$ cat config.mk
export PLATFORM = asap7
export DESIGN_NAME = pass_entry
export DESIGN_NICKNAME = d
export VERILOG_FILES = /design/src/rtl/pass_pkg.sv /design/src/rtl/pass_digit_buf.sv /design/src/rtl/pass_entry.sv
export SDC_FILE = /design/constraint.sdc
export NUM_CORES = 1
export LEC_CHECK = 0
export BUFFER_PORTS_ARGS = -buffer_cell BUFx2_ASAP7_75t_R
export CAP_MARGIN = 30
export CELL_PAD_IN_SITES_DETAIL_PLACEMENT = 2
export CELL_PAD_IN_SITES_GLOBAL_PLACEMENT = 2
export CORE_MARGIN = 1
export CORE_UTILIZATION = 36
export CORNER = TC
export CTS_BUF_LIST = BUFx16f_ASAP7_75t_R
export DETAILED_ROUTE_END_ITERATION = 10
export PLACE_DENSITY_LB_ADDON = 0.1
export SETUP_SLACK_MARGIN = 50.0
export SLEW_MARGIN = 10
export SYNTH_ARGS = -nofsm -noshare
export SYNTH_HDL_FRONTEND = slang
export SYNTH_SLANG_ARGS = --single-unit
$ cat constraint.sdc
# times in ps, capacitances in fF
create_clock -name i_clk -period 230 [get_ports i_clk]
set_input_delay 57.5 -clock i_clk [delete_from_list [all_inputs] [get_ports i_clk]]
set_output_delay 57.5 -clock i_clk [all_outputs]
set_load 0.5 [all_outputs]
$ cat src/rtl/pass_pkg.sv
// Shared definitions for the keypad password path (entry block and display decoder).
package pass_pkg;

  localparam int unsigned DigitW    = 4;
  localparam int unsigned NumDigits = 3;
  localparam int unsigned PassW     = DigitW * NumDigits;

  localparam logic [DigitW-1:0] KEY_CLEAR = 4'hA;
  localparam logic [DigitW-1:0] KEY_ENTER = 4'hB;
  localparam logic [DigitW-1:0] KEY_PROG  = 4'hC;

  typedef enum logic [1:0] {
    StEntry,
    StUnlocked,
    StProgram,
    StLockout
  } pass_state_e;

  function automatic logic is_digit(logic [DigitW-1:0] key);
    return key <= 4'd9;
  endfunction

endpackage

$ cat src/rtl/pass_digit_buf.sv
// Three-digit BCD shift buffer with a count that saturates at full.
module pass_digit_buf
  import pass_pkg::*;
(
  input  logic              i_clk,
  input  logic              i_rst_n,
  input  logic              push,
  input  logic [DigitW-1:0] digit,
  input  logic              clear,
  output logic [PassW-1:0]  buffer,
  output logic [1:0]        count
);

  logic [PassW-1:0] buf_q;
  logic [1:0]       cnt_q;

  always_ff @(posedge i_clk or negedge i_rst_n) begin
    if (!i_rst_n) begin
      buf_q <= '0;
      cnt_q <= '0;
    end else if (clear) begin
      buf_q <= '0;
      cnt_q <= '0;
    end else if (push && (cnt_q < 2'(NumDigits))) begin
      // Newest digit enters at the LSD; the first digit typed ends up as the MSD.
      buf_q <= {buf_q[PassW-DigitW-1:0], digit};
      cnt_q <= cnt_q + 2'd1;
    end
  end

  assign buffer = buf_q;
  assign count  = cnt_q;

endmodule

$ cat src/rtl/pass_entry.sv
// Keypad password entry: digit capture, compare against stored code, fail lockout, reprogram.
module pass_entry
  import pass_pkg::*;
#(
  parameter logic [11:0] DEFAULT_PASS = 12'h666,
  parameter int unsigned MAX_TRIES    = 3,
  parameter int unsigned LOCK_CYCLES  = 16
) (
  input  logic              i_clk,
  input  logic              i_rst_n,
  input  logic              i_en,
  input  logic              i_key_valid,
  input  logic [DigitW-1:0] i_key,
  output logic [PassW-1:0]  o_password,
  output logic [1:0]        o_digit_cnt,
  output logic              o_unlock,
  output logic              o_error,
  output logic              o_locked
);

  localparam int unsigned TimerW = $clog2(LOCK_CYCLES + 1);

  pass_state_e       state_q;
  logic [PassW-1:0]  stored_q;
  logic [2:0]        fail_q;
  logic [TimerW-1:0] timer_q;
  logic              error_q;

  logic             key_acc;
  logic             buf_push;
  logic             buf_clear;
  logic [PassW-1:0] buf_val;
  logic [1:0]       buf_cnt;
  logic             buf_full;

  assign key_acc  = i_key_valid & i_en;
  assign buf_full = (buf_cnt == 2'(NumDigits));

  always_comb begin
    buf_push  = 1'b0;
    buf_clear = 1'b0;
    if (key_acc) begin
      unique case (state_q)
        StEntry, StProgram: begin
          if (is_digit(i_key)) begin
            buf_push = 1'b1;
          end else if (i_key == KEY_CLEAR) begin
            buf_clear = 1'b1;
          end else if (i_key == KEY_ENTER) begin
            // A short PROGRAM entry keeps its digits so the user can finish typing.
            buf_clear = (state_q == StEntry) || buf_full;
          end
        end
        StUnlocked: buf_clear = (i_key == KEY_PROG);
        default: ;
      endcase
    end
  end

  pass_digit_buf u_digit_buf (
    .i_clk   (i_clk),
    .i_rst_n (i_rst_n),
    .push    (buf_push),
    .digit   (i_key),
    .clear   (buf_clear),
    .buffer  (buf_val),
    .count   (buf_cnt)
  );

  always_ff @(posedge i_clk or negedge i_rst_n) begin
    if (!i_rst_n) begin
      state_q  <= StEntry;
      stored_q <= DEFAULT_PASS;
      fail_q   <= '0;
      timer_q  <= '0;
      error_q  <= 1'b0;
    end else begin
      error_q <= 1'b0;
      unique case (state_q)
        StEntry: begin
          if (key_acc && (i_key == KEY_ENTER)) begin
            if (buf_full && (buf_val == stored_q)) begin
              state_q <= StUnlocked;
              fail_q  <= '0;
            end else if (!buf_full) begin
              error_q <= 1'b1;
            end else begin
              error_q <= 1'b1;
              if ((fail_q + 3'd1) == 3'(MAX_TRIES)) begin
                state_q <= StLockout;
                timer_q <= TimerW'(LOCK_CYCLES);
                fail_q  <= '0;
              end else begin
                fail_q <= fail_q + 3'd1;
              end
            end
          end
        end
        StUnlocked: begin
          if (key_acc && (i_key == KEY_PROG)) begin
            state_q <= StProgram;
          end else if (key_acc && (i_key == KEY_CLEAR)) begin
            state_q <= StEntry;
          end
        end
        StProgram: begin
          if (key_acc && (i_key == KEY_ENTER)) begin
            if (buf_full) begin
              stored_q <= buf_val;
              state_q  <= StUnlocked;
            end else begin
              error_q <= 1'b1;
            end
          end
        end
        StLockout: begin
          // Runs independently of i_en; leaves on the edge the timer hits zero.
          timer_q <= timer_q - TimerW'(1);
          if (timer_q <= TimerW'(1)) begin
            state_q <= StEntry;
          end
        end
        default: state_q <= StEntry;
      endcase
    end
  end

  assign o_password  = buf_val;
  assign o_digit_cnt = buf_cnt;
  assign o_unlock    = (state_q == StUnlocked);
  assign o_locked    = (state_q == StLockout);
  assign o_error     = error_q;

endmodule

**Word level (Yosys, flattened, before mapping)**

Cells that the tools add are included.
Widths: inputs -> output; s select.

- Output and inout port bits: 17
- Register bits: 37
- Logic and storage cells: 83

- Order comparisons: 3
- Add/sub/neg operators: 3
- Reduce and logical (&&, ||, !) cells: 15
- Equal/unequal tests: 19
- Mux-type cells: 35
- Bitwise logic cells: 1

Operators with widths:

| cell | number |
|---|---|
| $mux 12 | 2 |
| $mux 2 | 11 |
| $mux 5 | 4 |
| $eq 12x12->1 | 1 |
| $eq 4x4->1 const B | 3 |
| $mux 1 | 11 |
| $pmux 5 s2 | 1 |
| $mux 3 | 3 |
| $ne 2x2->1 const B | 4 |
| $pmux 2 s4 | 1 |
| $reduce_and 7->1 | 1 |
| $eq 2x2->1 const B | 3 |
| $ne 2x1->1 const B | 3 |
| $ne 3x1->1 const B | 2 |
| $reduce_and 3->1 | 2 |
| $reduce_bool 2->1 | 3 |
| $le 5x1->1 const B | 1 |
| $logic_and 1x1->1 | 5 |
| $reduce_and 5->1 | 1 |
| $sub 5x1->5 const B | 1 |
| $le 4x4->1 const B | 1 |
| $pmux 1 s2 | 2 |
| $add 3x1->3 const B | 1 |
| $eq 3x2->1 const B | 1 |
| 8 further kinds | 8 |

**Depth between registers and ports, before layout**

Gate-level depths: netlist (run 1).

- Depth in word-level cells: 8
- Depth in mapped cells: 8
- Mapped depth without buffers: 6

**Cells and area by module**

From an unflattened synthesis (run 1), not the netlist that was laid out.

- Cells, all modules: 210
- Area total of the unflattened synthesis: 30.399 um2

Modules (own cells, without submodules):

| module | area each (um2) | cells an instance | instances | sequential area each (um2) |
|---|---|---|---|---|
| pass_entry | 20.849 | 143 | 1 | 8.719 |
| pass_digit_buf | 9.550 | 67 | 1 | 5.307 |

**Worst setup path before layout (run 1)**

Ideal clock, no wire load.

- Kind: reg2reg
- Start point: reg u_digit_buf.cnt_q[0], in the netlist u_digit_buf.count[0]
- End point: reg stored_q[2]
- Required time: 211.2 ps
- Data arrival time: 241.3 ps
- Period minus slack after synthesis: 260.1 ps
- Buffers on the path: 2
- Cell stages (with the launch flop): 9
- Library setup time: 18.8 ps
- Slack: -30.1 ps
- Cell sequence: DFFASRHQNx1 INVx4 AND4x1 NAND2x1 OR3x1 BUFx6f BUFx12f NAND2x1 OA21x2

- Word-level cells in the longest chain between the ends: 2

RTL lines:

| element | RTL line | source |
|---|---|---|
| start, declared | pass_digit_buf.sv:15 | `logic [1:0] cnt_q;` |
| start signal, assigned | pass_digit_buf.sv:27 | `cnt_q <= cnt_q + 2'd1;` |
| $eq 2x2->1 | pass_entry.sv:37 | `assign buf_full = (buf_cnt == 2'(NumDigits));` |
| $reduce_and 3->1 (no source line) | -- |  |
| end signal, assigned | pass_entry.sv:109 | `stored_q <= buf_val;` |
| end, declared | pass_entry.sv:24 | `logic [PassW-1:0] stored_q;` |

No other way between the ends.
A chain may end at the register's enable or synchronous reset.

**Worst setup path after layout (run 1)**

- Start point: reg u_digit_buf.cnt_q[0], in the netlist u_digit_buf.count[0]
- End point: reg stored_q[6]

Same word-level chain as after synthesis.

==> results of run 1 <==
==> cells by family after synthesis <==
family                    Yosys count  share of synthesized area [%]
and+or+nand+nor                    65                           20.3
AOI/OAI and AO/OA                  51                           17.8
DFF                                37                           46.3
buffers and inverters              35                           7.99
xor gates and xnor gates           14                           7.46
other                               1                          0.144
==> synth_stat cells, drive strengths merged <==
library cell   n  share of area (%)
AND5           1               0.39
OA21          16                5.4
INV           26                4.1
NOR2           7                2.2
AND3           9                3.0
TIEHI          1               0.14
AO221          1               0.48
AOI21          1               0.39
AND2           5                1.4
DFFASRHQN     37                 46
OAI22          1               0.48
OAI21          4                1.5
NAND2         26                7.5
OR4            2               0.67
BUF            9                3.9
AO32           1               0.39
OR3            3               0.87
AND4           9                3.1
XNOR2         13                6.9
XOR2           1               0.58
NAND3          1               0.53
AO21          13                3.8
OA211         14                5.4
OR2            2               0.58
==> per-layer routing <==
metal  global-route usage, %  share of wire (%)
M7                         0                  0
M6                         0                  0
M5                      2.26                1.5
M4                      2.56                5.3
M3                      18.3                 56
M2                      18.2                 37
==> how the worst max path moves through the flow <==
stage                               from     endpoint  slack, ps  cells past startpoint
finish              u_digit_buf.count[0]  stored_q[6]        -39                      7
global route        u_digit_buf.count[1]  stored_q[6]        -47                      7
CTS                 u_digit_buf.count[0]  stored_q[6]        -26                      7
detailed placement              i_key[2]   state_q[1]        -34                      8
global placement                i_key[2]   state_q[1]        -34                      8
floorplan           u_digit_buf.count[0]  stored_q[2]        -30                      8
==> registers in the layout (all words and copies together), names as in the netlist <==
name / count
fail_q: 3
o_error: 1
state_q: 2
stored_q: 12
timer_q: 5
u_digit_buf.buffer: 12
u_digit_buf.count: 2
==> stage by stage <==
step,std cells,util [%],hold slack [ps]
floorplan,239,-,30.8
global placement,371,48.5,72.4
detailed placement,371,48.5,73.2
CTS,404,55.8,36.2
global route,416,57.8,32.4
finish,416,57.8,32.4
==> power by group through the flow <==
stage,Clock [mW],Combinational [mW],Sequential (mW)
5_1_grt,0.243,0.488,0.268
2_1_floorplan,0,0.189,0.272
3_5_place_dp,0,0.315,0.267
3_3_place_gp,0,0.313,0.266
4_1_cts,0.237,0.436,0.263
6_report,0.235,0.470,0.264
==> worst reg2reg max path, stage delays in order (launching register included) <==
cell and delay [ps]:
DFFASRHQNx1 71, INVx4 14, AND4x1 38, NAND2x1 17, OR3x1 40, BUFx6f 29, NAND2x1 18, OA21x2 23
==> final cells by class <==
| cell class | instances | area (um2) | area share (%) |
|---|---|---|---|
| clock buffer | 5 | 1.60 | 3.41 |
| clock inverter | 3 | 0.175 | 0.372 |
| inverter | 26 | 1.56 | 3.32 |
| multi-input combinational | 131 | 15.2 | 32.4 |
| sequential | 37 | 14.0 | 29.8 |
| tap | 66 | 1.92 | 4.09 |
| tie | 37 | 1.62 | 3.44 |
| timing repair buffer | 111 | 10.9 | 23.1 |
==> timing repair <==
action	CTS	global route
gates resized for setup	64	12
pin swaps	28	14
setup buffers	23	12
cloned	2	0
setup endpoints to repair	54	54
==> reports/qor.csv, run 1 <==
metric;value;unit
status;complete, but fails checks;
failing checks;setup timing;
core area;81.3;um2
RD Place Congestion;0.552;
worst setup margin;-39.2;ps
P_int;0.670;mW
skew final;4.27;ps
via count;2551;
FF-to-FF Start;u_digit_buf.count[0];
Root Driver;BUFx16f;
Cell Rows;33;
M3 WL;520;um
worst-margin pin slew;117;ps
dpl ws;-34.2;ps
clock power share;24.3;%
CTS buffer count;5;
H-Tree Depth;2;
HP Class;input port to asynchronous set/reset pin;
DP HPWL;525;um
M4 WL;49;um
CP Data Required Time;252;ps
share of post-route cells with drive strength above 1;58.6;%
Fin Setup TNS;-962;ps
WS Path Type;flop to flop;
commonest cells after routing, fill and taps aside;BUFx3, DFFASRHQNx1, TIEHIx1, BUFx6f;
die height;11.2;um
wire per inst;2.24;um
hold buffer count at cts;0;
Flop pwr share;27.3;%
max cap viols;0;
Leak;47.2;nW
Combinational Power Share;48.5;%
# clock sinks;37;
Post-Route WL;931;um
antenna cells;0;
post-synthesis cell area;30.3;um2
Clock transition at path regs;13;ps
GRT Resource Usage Total;8.52;%
# DRC;0;
worst skew pair latency;43;ps
synth unique cells;33;
die area;125;um2
Worst path most repeated cell;NAND2x1;
Slew headroom;63.3;%
final setup fails;40;
Buffers on Ports;24;
# fillers;540;
Max stage delay on crit path;71;ps
Worst Setup Start Kind;flop;
GRT Residual Overflow;0;
Area growth, synth to finish;55.3;%
Slew Viols, Final;0;
Final min period;269;ps
register area share after synthesis;46.3;%
power per cell area;20600;nW/um2
number of global-route vias before repair;2395;
Design Area, Final;47.0;um2
r2r endpoint;stored_q[6];
I/O pins;25;
CP Max Fanout;13;
fin nets;357;
Final Hold Fails;0;
clk buf depth;2;
yosys warns;1;
Initial DRC Count;34;
Worst setup EP type;flop;
sw power;0.299;mW
slowest cell on the critical path;DFFASRHQNx1;
Cells after Synth;203;
worst reg2reg path depth;7;
worst path cell trace;INVx4 > AND4x1 > NAND2x1 > OR3x1 > BUFx6f > NAND2x1 > OA21x2;
FF+latch count, synth;37;
Placement Cell Area;39.4;um2
Switching Fraction;30.9;%
Die X;11.2;um
R2R setup slack;-39;ps
most common cell after layout, fill and taps aside;BUFx3;
TritonCTS clock tree;built;
Worst Path Buf+Inv;2;
DRT antenna net count;0;
pin count of the biggest net entering global routing;24;
peak supply drop;5.41;mV
Max Fclk;3710;MHz
synthesized area per cell;0.149;um2
RSZ-0062 raised after global routing;yes;
wire length on M2;347;um
Pwr Total;0.969;mW
Crit path arrival time;291;ps
vias per cell;6.13;
first-pass GRT wire length;1.29;mm
fin crit share;117;%
Initial Util;37.2;%
drt pass-1 iters;2;
CP top delay family;simple AND/OR/NAND/NOR gates;
Note: power is estimated with default switching activity, not from simulation.
==> run 2, diff against run 1 <==
SYNTH_HIERARCHICAL = 1   (was default)
SYNTH_MINIMUM_KEEP_SIZE = 0   (was default)
==> reports/qor.csv, run 2 <==
metric;value;unit
Initial DRC Count;65;
wire length on M2;336;um
worst setup margin;-54.5;ps
FF+latch count, synth;37;
Final Hold Fails;0;
via count;2485;
Crit path arrival time;317;ps
top routing layer used;M5;
yosys warns;33;
Max stage delay on crit path;61;ps
final core occ;57.5;%
CP Max Fanout;4;
CTS buffer count;5;
core area;81.3;um2
WS Path Type;flop to flop;
drt pass-1 iters;3;
Final min period;285;ps
fin nets;360;
number of global-route vias before repair;2469;
Worst Setup Start Kind;flop;
status;complete, but fails checks;
I/O pins;25;
Synth async-reset ratio;100;%
Max Fclk;3510;MHz
final setup fails;39;
Worst path most repeated cell;OR4x1;
RD Place Congestion;0.530;
power per cell area;28300;nW/um2
CP Data Required Time;263;ps
Root Driver;BUFx16f;
die area;125;um2
most common cell after layout, fill and taps aside;BUFx3;
HP Class;input port to asynchronous set/reset pin;
commonest cells after routing, fill and taps aside;BUFx3, DFFASRHQNx1, TIEHIx1, BUFx6f, AO21x1;
post-synth top area cell;DFFASRHQNx1;
Synth top cells by count;DFFASRHQNx1, INVx1, AO21x1;
pin count of the biggest net entering global routing;19;
fin cells;417;
Area growth, synth to finish;53.8;%
antenna cells;0;
first-pass GRT wire length;1.27;mm
Die X;11.2;um
# DRC;0;
Cells after Synth;210;
peak supply drop;6.61;mV
Clock transition at path regs;10;ps
post-synthesis cell area;30.4;um2
register area share after synthesis;46.1;%
Primary FF master, synth;DFFASRHQNx1;
CP top delay family;simple AND/OR/NAND/NOR gates;
die height;11.2;um
worst skew pair latency;41;ps
DP HPWL;587;um
# fillers;547;
Pwr Total;1.32;mW
share of post-route cells with drive strength above 1;48.4;%
# clock sinks;37;
largest cells by area after synthesis;DFFASRHQNx1, AO21x1, XNOR2x1;
synthesized area per cell;0.145;um2
Cell Rows;33;
failing checks;setup timing;
worst-margin pin slew;83.7;ps
Leak;41.8;nW
skew final;3.00;ps
Post-Route WL;863;um
Worst Path Buf+Inv;2;
count leader, synth;DFFASRHQNx1;
TritonCTS clock tree;built;
DRT antenna net count;0;
Synth top area share;46.1;%
GRT Resource Usage Total;8.28;%
wire per inst;2.07;um
M4 WL;39;um
worst path cell trace;INVx2 > XNOR2x1 > OR4x1 > OR4x1 > BUFx3 > OA21x2 > OR3x1 > AO21x1;
slowest cell on the critical path;DFFASRHQNx1;
fin crit share;124;%
max cap viols;0;
clk buf depth;2;
synth unique cells;29;
H-Tree Depth;2;
Placed Cells;395;
Worst setup EP type;flop;
M3 WL;471;um
GRT Residual Overflow;0;
Buffers on Ports;24;
vias per cell;5.96;
Slew headroom;73.8;%
Slew Viols, Final;0;
RSZ-0062 raised after global routing;yes;
Initial Util;37.4;%
run 2: cell count changes after synthesis, sizes merged, moves of 2 or more:
| cell | change |
|---|---|
| BUF | -2 |
| OA211 | -5 |
| INV | +3 |
| NOR2 | +11 |
| AND4 | -3 |
| NAND2 | -14 |
| OA21 | -11 |
| AND3 | +4 |
| OR4 | +2 |
| OR3 | +4 |
| AO21 | +13 |
run 2: repair_timing:
item                       4_1_cts  5_1_grt
hold buffers                     0        0
pin swaps                       16       13
gates resized for setup         55       14
setup endpoints to repair       54       54
hold endpoints to repair         0        0
cloned                           3        0
setup buffers                    9        4
run 2: kinds of logic after synthesis:
kind of cell / Yosys count / share of synthesized area [%]
xor gates and xnor gates: 15 / 8.49
AOI/OAI and AO/OA: 50 / 16.8
other: 2 / 0.288
buffers and inverters: 36 / 6.71
and+or+nand+nor: 70 / 21.5
DFF: 37 / 46.1
run 2: final cells by class:
class	instances	area [um2]	area share, %
Timing Repair inverter	1	0.0729	0.156
Multi-Input combinational cell	135	15.2	32.5
Clock buffer	5	1.60	3.43
Clock inverter	1	0.0583	0.125
Tap cell	66	1.92	4.12
Sequential cell	37	14.0	30.0
Timing Repair Buffer	106	10.7	22.8
Tie cell	37	1.62	3.46
Inverter	29	1.59	3.40
run 2: worst reg2reg max path: stages, from the launching register on:
cell and delay (ps):
DFFASRHQNx1 61, INVx2 16, XNOR2x1 22, OR4x1 42, OR4x1 44, BUFx3 24, OA21x2 18, OR3x1 28
AO21x1 22
run 2: power by group:
group	internal, mW	leakage [nW]	switching (mW)
Combinational	0.455	32.4	0.308
Clock	0.151	2.61	0.0779
Sequential	0.280	6.77	0.0503
run 2: worst paths after layout:
| check | from | slack (ps) | end | cells past startpoint |
|---|---|---|---|---|
| setup / recovery | u_digit_buf/buffer[0] | -55 | fail_q[2] | 8 |
| hold / removal | i_rst_n | 26 | stored_q[4] | 1 |
| setup reg to reg | u_digit_buf/buffer[0] | -55 | fail_q[2] | 8 |
| hold reg to reg | timer_q[3] | 76 | timer_q[3] | 2 |
| max in group asynchronous | i_rst_n | 134 | fail_q[2] | 2 |
| min in group i_clk | i_key[0] | 69 | o_error | 3 |
run 2: layer usage:
metal / up-vias / global-route usage (%)
M1: 928 / -
M2: 1449 / 18.1
M3: 92 / 18.2
M4: 16 / 1.75
M5: 0 / 1.82
M6: 0 / 0
M7: - / 0
run 2: per-stage QoR:
step	TNS [ps]	hold slack (ps)	setup slack, ps	cell area, um2
6_report	-1130	25.5	-54.5	46.8
3_3_place_gp	-1102	68.7	-50.3	41.4
5_1_grt	-1353	25.7	-63.0	46.8
4_1_cts	-824	27.8	-51.0	45.7
2_1_floorplan	-1166	30.8	-56.2	32.6
3_5_place_dp	-1161	69.7	-51.4	41.4
==> run 3, diff against run 2 <==
PLACE_DENSITY = 0.79   (was default)
PLACE_DENSITY_LB_ADDON = default   (was 0.1)
==> reports/qor.csv, run 3 (same netlist as run 2, synthesis figures left out) <==
metric;value;unit
fin nets;376;
failing checks;setup timing;
first-pass GRT wire length;1.58;mm
share of post-route cells with drive strength above 1;51.2;%
CP Max Fanout;4;
CP Data Required Time;264;ps
# DRC;0;
# fillers;542;
max cap viols;0;
Slew headroom;60.7;%
Crit path arrival time;333;ps
HP Class;input port to asynchronous set/reset pin;
drt pass-1 iters;3;
Leak;44.1;nW
Cell Rows;33;
worst reg2reg path depth;8;
M3 WL;684;um
clk buf depth;2;
Slew Viols, Final;0;
Post-Route WL;1.23;mm
Initial DRC Count;33;
Final Hold Fails;0;
die height;11.2;um
worst setup margin;-68.9;ps
Die X;11.2;um
commonest cells after routing, fill and taps aside;BUFx3, DFFASRHQNx1, TIEHIx1, BUFx6f, AO21x1;
FF-to-FF Start;u_digit_buf/buffer[7];
dpl ws;-58.3;ps
Initial Util;37.4;%
TritonCTS clock tree;built;
WS Path Type;flop to flop;
peak supply drop;6.53;mV
number of global-route vias before repair;2698;
status;complete, but fails checks;
Worst setup EP type;flop;
DP HPWL;566;um
power per cell area;29400;nW/um2
fin crit share;130;%
R2R setup slack;-69;ps
final setup fails;44;
core area;81.3;um2
antenna cells;0;
via count;2873;
GRT Resource Usage Total;10.6;%
# clock sinks;37;
pin count of the biggest net entering global routing;23;
die area;125;um2
RSZ-0062 raised after global routing;yes;
RD Place Congestion;0.517;
vias per cell;6.64;
H-Tree Depth;2;
wire per inst;2.83;um
Final min period;299;ps
Buffers on Ports;24;
r2r endpoint;fail_q[2];
Area growth, synth to finish;59.3;%
Root Driver;BUFx16f;
CTS buffer count;5;
worst-margin pin slew;126;ps
GRT Residual Overflow;0;
Max Fclk;3350;MHz
M4 WL;88;um
final core occ;59.6;%
worst skew pair latency;41;ps
wire length on M2;418;um
hold buffer count at cts;0;
most common cell after layout, fill and taps aside;BUFx3;
skew final;2.28;ps
DRT antenna net count;0;
Clock transition at path regs;10;ps
Critical Path Start;u_digit_buf/buffer[7];
I/O pins;25;
Worst Setup Start Kind;flop;
==> run 3: cell count changes in the layout (fill, tap and decap cells not counted), sizes merged <==
cell / delta
BUF: +16
==> run 3: report_power, final <==
group | switching (mW) | total, mW | internal [mW] | leakage [nW]
registers | 0.0556 | 0.335 | 0.280 | 6.77
clock network | 0.0801 | 0.231 | 0.151 | 2.61
logic | 0.356 | 0.858 | 0.501 | 34.7
==> run 3: stage by stage <==
step	hold WS, ps	cells	cell area (um2)	power, mW	TNS (ps)
CTS	33.5	421	46.7	1.31	-905
floorplan	30.8	245	32.6	0.692	-1166
global placement	74.2	394	41.3	0.919	-1125
global route	31.7	433	48.4	1.46	-1643
finish	29.5	433	48.4	1.42	-1419
detailed placement	75.4	394	41.3	0.930	-1247
==> run 3: layer usage <==
metal	vias up	part of all wire (%)	track usage, %
M7	-	0	0
M6	0	0	0
M5	0	2.7	2.19
M4	31	7.2	2.24
M3	197	56	24.4
M2	1685	34	22.0
M1	960	-	-
==> run 3: final cells by class <==
type | count | area (um2) | share of cell area [%]
Multi-Input combinational cell | 135 | 15.4 | 31.8
Inverter | 29 | 1.57 | 3.25
Tap cell | 66 | 1.92 | 3.97
Tie cell | 37 | 1.62 | 3.34
Timing Repair Buffer | 122 | 12.1 | 25.1
Timing Repair inverter | 1 | 0.0729 | 0.151
Clock buffer | 5 | 1.60 | 3.31
Sequential cell | 37 | 14.0 | 29.0
Clock inverter | 1 | 0.0583 | 0.120
==> run 3: worst max path at each step <==
stage	endpoint	cells past startpoint
2_1_floorplan	timer_q[2]	8
3_3_place_gp	fail_q[1]	8
3_5_place_dp	fail_q[1]	8
4_1_cts	fail_q[2]	8
5_1_grt	fail_q[2]	8
6_report	fail_q[2]	8
==> run 3: worst max-delay path, cell delays in order, from the launching register on <==
cell and delay [ps]:
DFFASRHQNx1 65, INVx2 16, XNOR2x1 22, OR4x1 43, OR4x1 44, BUFx3 26
OA21x2 19, OR3x1 30, AO21x1 26
==> run 3: what timing repair did <==
item                       4_1_cts  5_1_grt
cloned                           3        0
setup buffers                   18       12
pin swaps                       20       12
setup endpoints to repair       54       54
gates resized for setup         57       19
